**src/rtl/mem_slot_sequencer_if.sv**
```systemverilog
// Bundles the divider phases, the CPU and video requester ports and the RAM port of the
// slot sequencer. slave is the sequencer's view, master the surrounding system's view.
interface mem_slot_sequencer_if #(
    parameter int unsigned ADDR_W = 16,
    parameter int unsigned DATA_W = 8
);
    logic              cpu_phi;
    logic              mem_phi;
    logic              vid_phi;

    logic              cpu_req;
    logic              cpu_we;
    logic [ADDR_W-1:0] cpu_addr;
    logic [DATA_W-1:0] cpu_wdata;
    logic [DATA_W-1:0] cpu_rdata;
    logic              cpu_ack;

    logic              vid_req;
    logic [ADDR_W-1:0] vid_addr;
    logic [DATA_W-1:0] vid_rdata;
    logic              vid_valid;

    logic              mem_en;
    logic              mem_we;
    logic [ADDR_W-1:0] mem_addr;
    logic [DATA_W-1:0] mem_wdata;
    logic [DATA_W-1:0] mem_rdata;

    logic              locked;
    logic              sync_err;

    modport master (
        output cpu_phi, mem_phi, vid_phi,
        output cpu_req, cpu_we, cpu_addr, cpu_wdata,
        input  cpu_rdata, cpu_ack,
        output vid_req, vid_addr,
        input  vid_rdata, vid_valid,
        input  mem_en, mem_we, mem_addr, mem_wdata,
        output mem_rdata,
        input  locked, sync_err
    );

    modport slave (
        input  cpu_phi, mem_phi, vid_phi,
        input  cpu_req, cpu_we, cpu_addr, cpu_wdata,
        output cpu_rdata, cpu_ack,
        input  vid_req, vid_addr,
        output vid_rdata, vid_valid,
        output mem_en, mem_we, mem_addr, mem_wdata,
        input  mem_rdata,
        output locked, sync_err
    );
endinterface

```
**src/rtl/mem_slot_sequencer.sv**
```systemverilog
// Time-slot RAM sequencer: locks a 2-bit slot counter to the divider phases, gives even slots
// to the CPU and odd slots to video, and runs one single-cycle RAM access per slot.
module mem_slot_sequencer #(
    parameter int unsigned ADDR_W = 16,
    parameter int unsigned DATA_W = 8
) (
    input logic                 CLOCK_50,
    input logic                 reset_n,
    mem_slot_sequencer_if.slave bus
);
    logic              p_mem_q;
    logic              p_cpu_q;
    logic [1:0]        slot_q;
    logic [1:0]        slot_d;
    logic              locked_q;
    logic              locked_d;
    logic              sync_err_q;
    logic              sync_err_d;

    logic              mem_rise;
    logic              cpu_rise;
    logic              phase_bad;
    logic              issue_cpu;
    logic              issue_vid;

    logic              cpu_busy_q;
    logic              cpu_busy_d;
    logic              vid_busy_q;
    logic              vid_busy_d;

    logic              mem_en_q;
    logic              mem_we_q;
    logic [ADDR_W-1:0] mem_addr_q;
    logic [DATA_W-1:0] mem_wdata_q;
    logic              own_cpu_q;

    logic              s1_valid_q;
    logic              s1_cpu_q;
    logic              s1_we_q;

    logic              cpu_ack_q;
    logic              vid_valid_q;
    logic [DATA_W-1:0] cpu_rdata_q;
    logic [DATA_W-1:0] vid_rdata_q;

    always_comb begin
        mem_rise = bus.mem_phi & ~p_mem_q;
        cpu_rise = bus.cpu_phi & ~p_cpu_q;

        slot_d   = slot_q;
        locked_d = locked_q;
        if (mem_rise) begin
            if (cpu_rise) begin
                slot_d   = 2'd0;
                locked_d = 1'b1;
            end else begin
                slot_d = slot_q + 2'd1;
            end
        end

        phase_bad = (cpu_rise & ~mem_rise)
                  | (cpu_rise & mem_rise & (slot_q != 2'd3))
                  | (mem_rise & ~cpu_rise & (slot_q == 2'd3))
                  | (bus.vid_phi ^ bus.cpu_phi);
        sync_err_d = sync_err_q | (locked_q & phase_bad);

        // The locking edge itself already opens slot 0 for the CPU.
        issue_cpu = mem_rise & locked_d & ~slot_d[0] & bus.cpu_req & ~cpu_busy_q;
        issue_vid = mem_rise & locked_d &  slot_d[0] & bus.vid_req & ~vid_busy_q;

        // Busy spans through the completion pulse so a request still held in that cycle
        // is not taken a second time.
        cpu_busy_d = cpu_busy_q;
        if (issue_cpu) begin
            cpu_busy_d = 1'b1;
        end else if (cpu_ack_q) begin
            cpu_busy_d = 1'b0;
        end

        vid_busy_d = vid_busy_q;
        if (issue_vid) begin
            vid_busy_d = 1'b1;
        end else if (vid_valid_q) begin
            vid_busy_d = 1'b0;
        end
    end

    always_ff @(posedge CLOCK_50 or negedge reset_n) begin
        if (!reset_n) begin
            p_mem_q    <= 1'b1;
            p_cpu_q    <= 1'b0;
            slot_q     <= 2'd0;
            locked_q   <= 1'b0;
            sync_err_q <= 1'b0;
            cpu_busy_q <= 1'b0;
            vid_busy_q <= 1'b0;
        end else begin
            p_mem_q    <= bus.mem_phi;
            p_cpu_q    <= bus.cpu_phi;
            slot_q     <= slot_d;
            locked_q   <= locked_d;
            sync_err_q <= sync_err_d;
            cpu_busy_q <= cpu_busy_d;
            vid_busy_q <= vid_busy_d;
        end
    end

    // T0: RAM strobe stage.
    always_ff @(posedge CLOCK_50 or negedge reset_n) begin
        if (!reset_n) begin
            mem_en_q    <= 1'b0;
            mem_we_q    <= 1'b0;
            mem_addr_q  <= '0;
            mem_wdata_q <= '0;
            own_cpu_q   <= 1'b0;
        end else begin
            mem_en_q  <= issue_cpu | issue_vid;
            mem_we_q  <= issue_cpu & bus.cpu_we;
            own_cpu_q <= issue_cpu;
            if (issue_cpu) begin
                mem_addr_q  <= bus.cpu_addr;
                mem_wdata_q <= bus.cpu_wdata;
            end else if (issue_vid) begin
                mem_addr_q  <= bus.vid_addr;
            end
        end
    end

    // T1: RAM has captured the access; T2: return data and completion pulse.
    always_ff @(posedge CLOCK_50 or negedge reset_n) begin
        if (!reset_n) begin
            s1_valid_q  <= 1'b0;
            s1_cpu_q    <= 1'b0;
            s1_we_q     <= 1'b0;
            cpu_ack_q   <= 1'b0;
            vid_valid_q <= 1'b0;
            cpu_rdata_q <= '0;
            vid_rdata_q <= '0;
        end else begin
            s1_valid_q  <= mem_en_q;
            s1_cpu_q    <= own_cpu_q;
            s1_we_q     <= mem_we_q;
            cpu_ack_q   <= s1_valid_q & s1_cpu_q;
            vid_valid_q <= s1_valid_q & ~s1_cpu_q;
            if (s1_valid_q & s1_cpu_q & ~s1_we_q) begin
                cpu_rdata_q <= bus.mem_rdata;
            end
            if (s1_valid_q & ~s1_cpu_q) begin
                vid_rdata_q <= bus.mem_rdata;
            end
        end
    end

    assign bus.mem_en    = mem_en_q;
    assign bus.mem_we    = mem_we_q;
    assign bus.mem_addr  = mem_addr_q;
    assign bus.mem_wdata = mem_wdata_q;
    assign bus.cpu_ack   = cpu_ack_q;
    assign bus.cpu_rdata = cpu_rdata_q;
    assign bus.vid_valid = vid_valid_q;
    assign bus.vid_rdata = vid_rdata_q;
    assign bus.locked    = locked_q;
    assign bus.sync_err  = sync_err_q;
endmodule

```
**src/flat_wrapper.sv**
```systemverilog
// flat-port wrapper written by rule: the top's interface ports become plain ports
module mem_slot_sequencer_flat 
#(
    parameter int unsigned ADDR_W = 16,
    parameter int unsigned DATA_W = 8
)
  (CLOCK_50, reset_n, bus_cpu_phi, bus_mem_phi, bus_vid_phi, bus_cpu_req, bus_cpu_we, bus_cpu_addr, bus_cpu_wdata, bus_cpu_rdata, bus_cpu_ack, bus_vid_req, bus_vid_addr, bus_vid_rdata, bus_vid_valid, bus_mem_en, bus_mem_we, bus_mem_addr, bus_mem_wdata, bus_mem_rdata, bus_locked, bus_sync_err);
  mem_slot_sequencer_if #(.ADDR_W(ADDR_W), .DATA_W(DATA_W)) bus_i ();
  input logic CLOCK_50;
  input logic reset_n;
  input wire logic [$bits(bus_i.cpu_phi)-1:0] bus_cpu_phi;
  input wire logic [$bits(bus_i.mem_phi)-1:0] bus_mem_phi;
  input wire logic [$bits(bus_i.vid_phi)-1:0] bus_vid_phi;
  input wire logic [$bits(bus_i.cpu_req)-1:0] bus_cpu_req;
  input wire logic [$bits(bus_i.cpu_we)-1:0] bus_cpu_we;
  input wire logic [$bits(bus_i.cpu_addr)-1:0] bus_cpu_addr;
  input wire logic [$bits(bus_i.cpu_wdata)-1:0] bus_cpu_wdata;
  output wire logic [$bits(bus_i.cpu_rdata)-1:0] bus_cpu_rdata;
  output wire logic [$bits(bus_i.cpu_ack)-1:0] bus_cpu_ack;
  input wire logic [$bits(bus_i.vid_req)-1:0] bus_vid_req;
  input wire logic [$bits(bus_i.vid_addr)-1:0] bus_vid_addr;
  output wire logic [$bits(bus_i.vid_rdata)-1:0] bus_vid_rdata;
  output wire logic [$bits(bus_i.vid_valid)-1:0] bus_vid_valid;
  output wire logic [$bits(bus_i.mem_en)-1:0] bus_mem_en;
  output wire logic [$bits(bus_i.mem_we)-1:0] bus_mem_we;
  output wire logic [$bits(bus_i.mem_addr)-1:0] bus_mem_addr;
  output wire logic [$bits(bus_i.mem_wdata)-1:0] bus_mem_wdata;
  input wire logic [$bits(bus_i.mem_rdata)-1:0] bus_mem_rdata;
  output wire logic [$bits(bus_i.locked)-1:0] bus_locked;
  output wire logic [$bits(bus_i.sync_err)-1:0] bus_sync_err;
  assign bus_i.cpu_phi = bus_cpu_phi;
  assign bus_i.mem_phi = bus_mem_phi;
  assign bus_i.vid_phi = bus_vid_phi;
  assign bus_i.cpu_req = bus_cpu_req;
  assign bus_i.cpu_we = bus_cpu_we;
  assign bus_i.cpu_addr = bus_cpu_addr;
  assign bus_i.cpu_wdata = bus_cpu_wdata;
  assign bus_cpu_rdata = bus_i.cpu_rdata;
  assign bus_cpu_ack = bus_i.cpu_ack;
  assign bus_i.vid_req = bus_vid_req;
  assign bus_i.vid_addr = bus_vid_addr;
  assign bus_vid_rdata = bus_i.vid_rdata;
  assign bus_vid_valid = bus_i.vid_valid;
  assign bus_mem_en = bus_i.mem_en;
  assign bus_mem_we = bus_i.mem_we;
  assign bus_mem_addr = bus_i.mem_addr;
  assign bus_mem_wdata = bus_i.mem_wdata;
  assign bus_i.mem_rdata = bus_mem_rdata;
  assign bus_locked = bus_i.locked;
  assign bus_sync_err = bus_i.sync_err;
  mem_slot_sequencer #(.ADDR_W(ADDR_W), .DATA_W(DATA_W)) u_core (.CLOCK_50(CLOCK_50), .reset_n(reset_n), .bus(bus_i));
endmodule
```
**config.mk**
```make
export PLATFORM = asap7
export DESIGN_NAME = mem_slot_sequencer_flat
export DESIGN_NICKNAME = d
export VERILOG_FILES = /design/src/rtl/mem_slot_sequencer_if.sv /design/src/rtl/mem_slot_sequencer.sv /design/src/flat_wrapper.sv
export SDC_FILE = /design/constraint.sdc
export NUM_CORES = 1
export LEC_CHECK = 0
export BUFFER_PORTS_ARGS = -buffer_cell BUFx2_ASAP7_75t_R
export CAP_MARGIN = 15
export CORE_ASPECT_RATIO = 0.9
export CORE_MARGIN = 1.5
export CORE_UTILIZATION = 55
export CORNER = BC
export DETAILED_ROUTE_END_ITERATION = 16
export GPL_TIMING_DRIVEN = 0
export MAX_ROUTING_LAYER = M5
export PLACE_DENSITY_LB_ADDON = 0.05
export SETUP_SLACK_MARGIN = 5.0
export SYNTH_ARGS = -nofsm -noshare
export SYNTH_HDL_FRONTEND = slang
export SYNTH_SLANG_ARGS = --single-unit
```
**constraint.sdc**
```tcl
# times in ps, capacitances in fF
create_clock -name CLOCK_50 -period 260 [get_ports CLOCK_50]
set_clock_uncertainty 5 [all_clocks]
set_input_delay 13 -clock CLOCK_50 [delete_from_list [all_inputs] [get_ports CLOCK_50]]
set_output_delay 13 -clock CLOCK_50 [all_outputs]
set_load 1 [all_outputs]
```
==> results of run 1 <==
[registers in the layout (all words and copies together) (netlist names), 2 cells and up]
name	cells
u_core.bus.cpu_rdata	8
u_core.bus.mem_wdata	8
u_core.bus.mem_addr	16
u_core.slot_q	2
u_core.bus.vid_rdata	8
[through the flow]
stage	util [%]	setup slack, ps	total power (W)
5_1_grt	86.84	42.92	0.001080
2_1_floorplan	-	81.20	0.0006495
4_1_cts	85.20	52.87	0.001033
6_report	86.84	45.43	0.001045
3_5_place_dp	73.71	69.99	0.0007796
3_3_place_gp	73.71	72.71	0.0007752
[critical path, stage by stage (launching register included)]
cell and delay, ps:
DFFASRHQNx1 63, NOR2x1 16, OAI21x1 36, BUFx6f 25, OR2x2 16, OA31x2 20
BUFx2 13
[metal layers]
| layer | wire length [um] | share of wire [%] | vias up |
|---|---|---|---|
| M1 | - | - | 1300 |
| M3 | 480 | 49 | 202 |
| M7 | 0 | 0 | - |
| M4 | 92 | 9.4 | 60 |
| M6 | 0 | 0 | 0 |
| M5 | 63 | 6.4 | 0 |
| M2 | 340 | 35 | 1783 |
[cells in the final DEF (no fill, tap or decap), drive strengths merged]
master     count
AND5           1
AO32           1
DFFASRHQN     56
AO21          29
INV           57
AND2          31
BUF          233
OA31          16
NOR2          33
AND3           1
OAI21          2
NAND2          3
AND4           2
OR3            1
OR2           18
OR5            1
TIEHI         56
OA21           1
[cell type report]
class                      count  area, um2
tie                           56      2.449
fill                         313      9.346
timing repair buffer         218      15.89
sequential                    56      21.23
buffer                         9      1.487
clock inverter                 2     0.2041
inverter                      55      2.479
tap                           58      1.691
clock buffer                   6     0.5978
multi-input combinational    140      15.66
[power by group]
part	total (W)	internal, W	switching, W	leakage [nW]
Combinational	0.000447	0.000279	0.000168	26.0
Sequential	0.000428	0.000367	0.0000609	6.13
Clock	0.000171	0.0000606	0.000110	0.609
Total	0.00105	0.000706	0.000339	32.7
[kinds of logic (layout without fill, tap and decap cells)]
group	count (synthesis)	after routing	share of synthesized area, %
other	1	56	0.1070
buffers and inverters	64	290	9.697
flip-flops	56	56	51.91
AO/OA/AOI/OAI	49	49	15.90
AND/OR/NAND/NOR	91	91	22.39
[cell usage after synthesis]
library cell,count,area [um2]
DFFASRHQNx1,56,21.23
INVx1,53,2.318
NOR2x1,33,2.887
AO21x1,28,2.449
OR2x2,18,1.575
AND2x2,16,1.400
OA31x2,16,3.499
AND2x4,15,2.187
BUFx12f,3,0.7873
BUFx6f,3,0.4374
AND4x1,2,0.2041
BUFx2,2,0.1458
NAND2x1,2,0.1750
OAI21x1,2,0.2333
AND3x1,1,0.08748
AND5x2,1,0.2916
AO21x2,1,0.1021
AO32x1,1,0.1166
BUFx4f,1,0.1166
INVx2,1,0.05832
INVx5,1,0.1021
NAND2x2,1,0.1458
OA21x2,1,0.1021
OR3x1,1,0.08748
OR5x1,1,0.1166
TIEHIx1,1,0.04374
[worst paths after layout]
path                                  start                       to
max                        u_core.slot_q[0]  u_core.bus.mem_addr[14]
min                                 reset_n  u_core.bus.mem_addr[12]
max reg2reg                u_core.slot_q[0]  u_core.bus.mem_addr[14]
min reg2reg                u_core.own_cpu_q          u_core.s1_cpu_q
max in group asynchronous           reset_n           u_core.p_mem_q
min in group CLOCK_50      bus_cpu_addr[11]  u_core.bus.mem_addr[11]
==> results.py, run 1 <==
metrics = {
    "timing": {
        "timing.final.crit_share_pct": 82.53,
        "max_slew_margin_pct": 40.03,
        "rsz0062_at_grt": "false",
        "hold_viol": 0,
        "fin_setup_tns_ps": 0,
        "setup_viol": 0,
        "period_needed_ps": 214.6,
        "slew_violations": 0,
        "fmax_mhz": 4661,
        "worstMarginPinSlew_ps": 191.9,
        "hold_ws_ps": 0.3007,
    },
    "route": {
        "viasPerCell": 5.575,
        "ant_nets": 0,
        "routed_wl_um": 977,
        "vias": 3345,
        "wl_per_cell_um": 1.628,
        "drc_errors": 0,
        "first_iter_violations": 96,
        "firstDrtPassIters": 2,
    },
    "worst_setup_path": {
        "end_kind": "flop",
        "cp.arrival_ps": 241,
        "r2r_slack_ps": 45,
        "path_class": "reg -> reg",
        "cp.required_ps": 287,
        "reg2regPathDepth": 6,
        "cp_max_fo": 10,
        "start_kind": "flop",
    },
    "place": {
        "dp_hpwl_um": 642,
        "port_buffers": 101,
        "dp_cells": 475,
        "dpl_cell_area_um2": 52.36,
        "gp_congestion": 0.5494,
    },
    "global_routing": {
        "grtUsageTotal_pct": 11.45,
        "use_m4_pct": 3.772,
        "grtUsagem2_pct": 17.59,
        "grt_pass1_wl_um": 1548,
        "grt_max_degree": 57,
        "grt_busiest_layer": "M3",
        "m3_usage_pct": 17.81,
        "grt_pass1_vias": 3289,
        "grt-ovfl-total": 0,
    },
    "synth": {
        "avgSynthCellArea_um2": 0.1567,
        "yosys_register_bits": 56,
        "ys_types": 26,
        "syn-instance-count": 261,
        "ys.warnings.count": 1,
        "yosysSeqAreaShare_pct": 51.91,
        "syn_area_um2": 40.90,
    },
    "worst_hold_path": {
        "hold_class": "in -> async",
    },
    "floorplanning": {
        "die_w_um": 12.09,
        "coreArea_um2": 71.03,
        "pin_count": 102,
        "die-area_um2": 135.2,
        "initial_core_util_pct": 57.57,
        "floorplan.rows": 29,
        "die_h_um": 11.18,
    },
    "final_layout": {
        "fin_area_um2": 61.69,
        "nets": 597,
        "n_antenna_cell": 0,
        "synthToLayoutAreaGrowth_pct": 50.84,
        "finalNonFillerCells": 600,
        "drive_gt1_share_pct": 56.46,
    },
    "clocking": {
        "ctsResizeCount": 0,
        "cts_made_buffers": 5,
        "h-tree-depth": 2,
        "cts-root-buf": "BUFx2",
        "cts_buffer_depth": 2,
        "clk_pin_slew_worst_paths_ps": 38,
        "cts_sinks": 56,
        "insertion_delay_ps": 44,
        "post_cts.repair.setup_buffers": 0,
        "cts_tree": "done",
        "postCtsHoldBufs": 101,
    },
    "power_and_ir_drop": {
        "p_leak_nw": 32.74,
        "vdd_drop_max_v": 0.004736,
        "cellPowerDensity_nw_per_um2": 16940,
    },
    "run": {
        "cap_violations": 0,
    },
    "run_status": {
        "status": "finished clean",
    },
}
Power figures use the tool's default switching activity.
==> inputs of run 2 (changes only) <==
--- a/config.mk
+++ b/config.mk
@@ -5,11 +5,12 @@
 export SDC_FILE = /design/constraint.sdc
 export NUM_CORES = 1
 export LEC_CHECK = 0
+export ABC_AREA = 1
 export BUFFER_PORTS_ARGS = -buffer_cell BUFx2_ASAP7_75t_R
 export CAP_MARGIN = 15
 export CORE_ASPECT_RATIO = 0.9
 export CORE_MARGIN = 1.5
-export CORE_UTILIZATION = 55
+export CORE_UTILIZATION = 52
 export CORNER = BC
 export DETAILED_ROUTE_END_ITERATION = 16
 export GPL_TIMING_DRIVEN = 0
==> constraint.sdc (replaced) <==
# times in ps, capacitances in fF
create_clock -name CLOCK_50 -period 225 [get_ports CLOCK_50]
set_clock_uncertainty 5 [all_clocks]
set_input_delay 11.25 -clock CLOCK_50 [delete_from_list [all_inputs] [get_ports CLOCK_50]]
set_output_delay 11.25 -clock CLOCK_50 [all_outputs]
set_load 1 [all_outputs]
==> run 2 against run 1 <==
  * Register-to-register slack worse by 35 ps
  * Critical path type unchanged
  * Cell count rose by 10%
  * Synthesized cell count grew 3.1%
  * Hold slack improved by 0.11 ps
  * Clock-buffer cell count down 1
  * Highest routed layer unchanged
  * Critical endpoint is now u_core.bus.mem_addr[5]
  * Area after synthesis increased by 0.11%
==> results.py, run 2 <==
metrics = {
    "run_status": {
        "status": "finished clean",
    },
    "power_and_ir_drop": {
        "p_sw_share_pct": 35.51,
        "vdd_drop_max_v": 0.003720,
        "combPwrFrac_pct": 23.5,
        "clkPwrFrac_pct": 31.5,
        "power_frac_seq_pct": 44.9,
        "p_int_w": 0.0003509,
        "power_w": 0.0005442,
        "p_leak_nw": 36.79,
        "p_switching_w": 0.0001932,
        "cellPowerDensity_nw_per_um2": 8332,
    },
    "worst_setup_path": {
        "path_class": "reg -> reg",
        "cp.arrival_ps": 252,
        "crit_top_cell": "AOI21x1",
        "slowest_delay_ps": 57,
        "r2r_slack_ps": 10,
        "cpMaxStageDelayCell": "DFFASRHQNx1",
        "end_kind": "flop",
        "cp_max_fo": 10,
        "cp.required_ps": 262,
        "start_kind": "flop",
        "cp_cell_sequence": "NAND2x2 -> INVx1 -> AOI21x1 -> NOR2x1 -> BUFx4f -> AOI21x1 -> OAI21x1",
    },
    "global_routing": {
        "use_m4_pct": 3.661,
        "grt-ovfl-total": 0,
        "grtUsagem2_pct": 17.65,
        "grt_pass1_wl_um": 1574,
        "grt_max_degree": 57,
        "grt_pass1_vias": 3353,
        "grtUsageTotal_pct": 11.15,
        "grt_busiest_layer": "M2",
        "m3_usage_pct": 17.44,
    },
    "route": {
        "ant_nets": 0,
        "drc_errors": 0,
        "routed_wl_um": 1187,
        "first_iter_violations": 81,
        "viasPerCell": 5.771,
        "vias": 3809,
        "firstDrtPassIters": 4,
        "wl_per_cell_um": 1.798,
    },
    "timing": {
        "worstMarginPinSlew_ps": 199.2,
        "fin_setup_tns_ps": 0,
        "fmax_mhz": 4653,
        "setup_viol": 0,
        "rsz0062_at_grt": "false",
        "max_slew_margin_pct": 37.76,
        "timing.final.crit_share_pct": 95.51,
        "hold_ws_ps": 0.4075,
        "period_needed_ps": 214.9,
        "fin_ws_ps": 10.10,
        "slew_violations": 0,
        "hold_viol": 0,
    },
    "clocking": {
        "cts_sinks": 56,
        "clk_pin_slew_worst_paths_ps": 38,
        "cts_made_buffers": 5,
        "cts_buffer_depth": 2,
        "insertion_delay_ps": 45,
        "cts_tree": "done",
        "h-tree-depth": 2,
        "cts-root-buf": "BUFx2",
    },
    "synth": {
        "synthFlopType": "DFFASRHQNx1",
        "yosysSeqAreaShare_pct": 51.85,
        "syn_area_um2": 40.94,
        "async_reset_ff_share_pct": 100.0,
        "synth_most_common_cell": "DFFASRHQNx1",
        "syn-instance-count": 269,
        "yosys-top-cells-count": "DFFASRHQNx1, INVx1, NOR2x1, AOI21x1, OAI21x1",
        "ys_types": 24,
        "synth_top_area_share_pct": 51.85,
        "synth_area_leaders": "DFFASRHQNx1, NOR2x1, NAND3x1, AOI21x1, OAI21x1",
        "yosysTopAreaCell": "DFFASRHQNx1",
        "avgSynthCellArea_um2": 0.1522,
        "ys.warnings.count": 1,
        "yosys_register_bits": 56,
    },
    "place": {
        "port_buffers": 101,
        "dp_hpwl_um": 650.6,
        "post-place-ws_ps": 15.73,
        "gp_congestion": 0.5592,
    },
    "final_layout": {
        "synthToLayoutAreaGrowth_pct": 59.54,
        "largest_reg_flops": 16,
        "layout_common_cells": "BUFx2, DFFASRHQNx1, TIEHIx1, INVx1, NOR2x1",
        "nets": 655,
        "nFillCells": 277,
        "utilization_pct": 86.82,
        "drive_gt1_share_pct": 50.33,
        "n_antenna_cell": 0,
        "final_common_cell": "BUFx2",
    },
    "worst_hold_path": {
        "hold_class": "in -> reg",
    },
    "floorplanning": {
        "initial_core_util_pct": 54.42,
        "pin_count": 102,
        "coreArea_um2": 75.23,
        "die_w_um": 12.35,
        "floorplan.rows": 30,
        "die-area_um2": 141.0,
        "die_h_um": 11.42,
    },
    "run": {
        "cap_violations": 0,
    },
}
-- run 2: cell types whose count changed after synthesis, sizes merged, moves of 11 or more --
cell | before | now
NAND3 | 0 | 16
AOI21 | 0 | 21
NOR2 | 33 | 44
OAI21 | 2 | 21
OA31 | 16 | 0
OR2 | 18 | 1
AND2 | 31 | 1
-- run 2: logic make-up (layout without fill, tap and decap cells) --
kind of cell,after synthesis,after routing,share of synthesized area (%)
other cells,1,56,0.1068
simple gates,78,78,20.48
compound gates,68,68,18.13
xor+xnor,1,1,0.3917
flops,56,56,51.85
buf+inv,65,341,9.046
-- run 2: power by group through the flow --
stage / clock network (W) / logic [W] / registers, W
finish: 0.000172 / 0.000128 / 0.000245
global route: 0.000179 / 0.000134 / 0.000245
CTS: 0.000172 / 0.000101 / 0.000244
detailed placement: 0 / 0.0000710 / 0.000252
global placement: 0 / 0.0000704 / 0.000252
floorplan: 0 / 0.0000365 / 0.000252
-- run 2: final cells by class --
type | instances | area (um2) | share of cell area (%)
Buffer | 12 | 1.414 | 2.165
Clock buffer | 5 | 0.3645 | 0.5580
Tie cell | 56 | 2.449 | 3.750
Inverter | 53 | 2.318 | 3.549
Sequential cell | 56 | 21.23 | 32.50
Timing Repair Buffer | 268 | 19.55 | 29.93
Clock inverter | 3 | 0.2770 | 0.4241
Multi-Input combinational cell | 147 | 15.97 | 24.44
Tap cell | 60 | 1.750 | 2.679
-- run 2: per-stage QoR --
step / cell area (um2) / instances
2_1_floorplan: 43.35 / 324
3_3_place_gp: 52.46 / 485
3_5_place_dp: 52.46 / 485
4_1_cts: 60.46 / 594
5_1_grt: 65.32 / 660
6_report: 65.32 / 660
-- run 2: worst max-delay path: cells and delay by family, from the launching register on --
family / cells / cell delay [ps]
compound gates: 3 / 40
buf+inv: 2 / 42
flops: 1 / 57
simple gates: 2 / 61
-- run 2: timing repair --
action,4_1_cts,5_1_grt
hold buffers,101,65
endpoints found under the setup margin,0,15
endpoints found under the hold margin,78,25
setup buffers,0,1
resized for setup,0,2
-- run 2: final timing paths --
path | start | endpoint | depth (start not counted)
setup / recovery | u_core.p_mem_q | u_core.bus.mem_addr[5] | 7
setup reg to reg | u_core.p_mem_q | u_core.bus.mem_addr[5] | 7
min in group asynchronous | reset_n | u_core.bus.cpu_rdata[1] | 2
hold reg to reg | u_core.own_cpu_q | u_core.s1_cpu_q | 1
hold / removal | bus_cpu_req | u_core.bus.mem_we | 5
max in group asynchronous | reset_n | u_core.p_mem_q | 2
-- run 2: routing by layer --
metal,wire (um),part of all wire (%),vias up
M2,377,32,1995
M6,0,0,0
M5,53,4.5,0
M7,0,0,-
M3,615,52,318
M4,141,12,61
M1,-,-,1435
==> inputs of run 3 (changes only) <==
--- a/config.mk
+++ b/config.mk
@@ -17,6 +17,7 @@
 export MAX_ROUTING_LAYER = M5
 export PLACE_DENSITY_LB_ADDON = 0.05
 export SETUP_SLACK_MARGIN = 5.0
+export SLEW_MARGIN = 20
 export SYNTH_ARGS = -nofsm -noshare
 export SYNTH_HDL_FRONTEND = slang
 export SYNTH_SLANG_ARGS = --single-unit
==> constraint.sdc (replaced) <==
# times in ps, capacitances in fF
create_clock -name CLOCK_50 -period 225 [get_ports CLOCK_50]
set_clock_uncertainty 5 [all_clocks]
set_input_delay 22.5 -clock CLOCK_50 [delete_from_list [all_inputs] [get_ports CLOCK_50]]
set_output_delay 22.5 -clock CLOCK_50 [all_outputs]
set_load 1 [all_outputs]
==> run 3 against run 2 <==
  * The run now ends with hold timing unresolved
  * Total power shrank 2.5%
  * Die area is the same
  * Largest power group unchanged
  * Sequential power is essentially flat
  * Cell count shrank 9.2%
  * Critical endpoint is now u_core.bus.mem_addr[11]
  * Register-to-register slack gained 5 ps
  * Fmax grew 2.3%
  * Clock-buffer cell count is the same
  * Design area shrank 6.7%
  * Core utilization shrank 5.9 points
  * First-iteration DRC count shrank 32%
==> results.py, run 3 (synthesis results as in run 2) <==
metrics = {
    "worst_setup_path": {
        "crit_top_cell": "NAND2x2",
        "r2r_slack_ps": 15,
        "rr_endpoint": "u_core.bus.mem_addr[11]",
        "crit_end": "u_core.bus.mem_addr[11]",
        "cp_cell_sequence": "NAND2x2 -> AOI211x1 -> NAND2x2 -> BUFx3 -> NOR2x1 -> OAI21x1",
        "crit_buf_inv": 1,
        "cpMaxStageDelayCell": "DFFASRHQNx1",
        "end_kind": "flop",
        "start_kind": "flop",
        "cp.required_ps": 251,
        "cp_max_fo": 10,
        "cp_num_cells": 6,
        "critPathTopFamily": "simple AND/OR/NAND/NOR gates",
        "startpoint": "u_core.p_cpu_q",
        "slowest_delay_ps": 58,
        "r2r-start": "u_core.p_cpu_q",
        "reg2regPathDepth": 6,
        "path_class": "reg -> reg",
        "cp.arrival_ps": 236,
    },
    "clocking": {
        "cts_sinks": 56,
        "cts_buffer_depth": 2,
        "insertion_delay_ps": 47,
        "cts_made_buffers": 5,
        "clk_pin_slew_worst_paths_ps": 41,
        "cts-root-buf": "BUFx2",
        "cts_tree": "done",
        "h-tree-depth": 2,
    },
    "run": {
        "cap_violations": 0,
    },
    "timing": {
        "rsz0062_at_grt": "false",
        "worstMarginPinSlew_ps": 195.9,
        "fin_ws_ps": 14.99,
        "fmax_mhz": 4762,
        "max_slew_margin_pct": 38.79,
        "fin_setup_tns_ps": 0,
        "hold_ws_ps": -4.798,
        "setup_viol": 0,
        "slew_violations": 0,
        "timing.final.crit_share_pct": 93.34,
        "period_needed_ps": 210.0,
        "hold_viol": 1,
    },
    "final_layout": {
        "nFillCells": 347,
        "seqCellArea_um2": 21.23,
        "synthToLayoutAreaGrowth_pct": 48.79,
        "n_antenna_cell": 0,
        "nets": 594,
        "layout_common_cells": "BUFx2, DFFASRHQNx1, TIEHIx1, INVx1, NOR2x1",
        "final_common_cell": "BUFx2",
        "multi_input_area_um2": 16.02,
        "largest_reg_flops": 16,
        "drive_gt1_share_pct": 44.90,
    },
    "floorplanning": {
        "initial_core_util_pct": 54.42,
        "pin_count": 102,
        "floorplan.rows": 30,
        "die-area_um2": 141.0,
        "die_w_um": 12.35,
        "die_h_um": 11.42,
        "coreArea_um2": 75.23,
    },
    "route": {
        "firstDrtPassIters": 4,
        "viasPerCell": 5.588,
        "drc_errors": 0,
        "ant_nets": 0,
        "vias": 3347,
        "wl_per_cell_um": 1.593,
        "first_iter_violations": 55,
        "routed_wl_um": 954,
    },
    "power_and_ir_drop": {
        "p_leak_nw": 32.97,
        "cellPowerDensity_nw_per_um2": 8711,
        "power_w": 0.0005307,
        "vdd_drop_max_v": 0.003311,
    },
    "global_routing": {
        "grt_pass1_wl_um": 1556,
        "grt_pass1_vias": 3413,
        "grtUsageTotal_pct": 10.93,
        "grt-ovfl-total": 0,
        "grt_max_degree": 57,
    },
    "run_status": {
        "violations": "hold timing",
        "status": "finished, violations left",
    },
    "worst_hold_path": {
        "hold_class": "in -> async",
    },
    "place": {
        "post-place-ws_ps": 15.73,
        "dp_hpwl_um": 650.6,
        "port_buffers": 101,
        "gp_congestion": 0.5592,
    },
}
-- run 3: cell count changes in the layout (fill, tap and decap cells not counted) --
cell,change
BUFx2,-60
BUFx3,-1
NOR2x1,-1
NOR2x2,+1
-- run 3: per-stage QoR --
stage	util [%]	hold WS [ps]	instances	area (um2)
finish	80.97	-4.798	599	60.92
global route	80.97	2.598	599	60.92
CTS	80.37	-17.41	594	60.46
global placement	69.73	22.74	485	52.46
detailed placement	69.73	22.91	485	52.46
floorplan	-	-8.292	324	43.35
-- run 3: what timing repair did --
action,CTS,global route
setup buffers,0,0
setup endpoints to repair,0,15
gates resized for setup,0,3
endpoints found under the hold margin,45,3
hold buffers,101,5
-- run 3: area by class of cell --
class,count,share of cell area [%]
well taps,60,2.872
tie cells,56,4.021
inverters,53,3.806
flip-flops and latches,56,34.85
clock buffers,5,0.5984
plain buffers,12,2.322
multi-input cells,147,26.30
clock inverters,3,0.4548
repair buffers,207,24.77
-- run 3: worst register-to-register path, stage delays in order, from the launching register on --
cell	delay, ps
DFFASRHQNx1	58
NAND2x2	24
AOI211x1	28
NAND2x2	26
BUFx3	29
NOR2x1	16
OAI21x1	10
-- run 3: worst min path at each step --
stage / startpoint / endpoint / depth (start not counted)
6_report: reset_n / u_core.bus.mem_addr[8] / 1
5_1_grt: bus_mem_rdata[5] / u_core.bus.vid_rdata[5] / 4
4_1_cts: bus_vid_addr[0] / u_core.bus.mem_addr[0] / 3
3_5_place_dp: bus_mem_phi / u_core.p_mem_q / 1
3_3_place_gp: bus_mem_phi / u_core.p_mem_q / 1
2_1_floorplan: reset_n / u_core.p_mem_q / 0
-- run 3: layer usage --
layer / vias up / GRT usage [%] / wire [um]
M1: 1313 / - / -
M2: 1758 / 17.45 / 328
M3: 217 / 17.01 / 474
M4: 59 / 3.632 / 102
M5: 0 / 2.963 / 48
M6: 0 / - / 0
M7: - / - / 0
-- run 3: report_power, final --
part | internal (W) | switching [W] | total, W | leakage, nW
Combinational | 0.0000590 | 0.0000536 | 0.000113 | 26.5
Clock | 0.0000421 | 0.000131 | 0.000173 | 0.429
Sequential | 0.000240 | 0.00000479 | 0.000245 | 6.00
Total | 0.000341 | 0.000190 | 0.000531 | 33.0
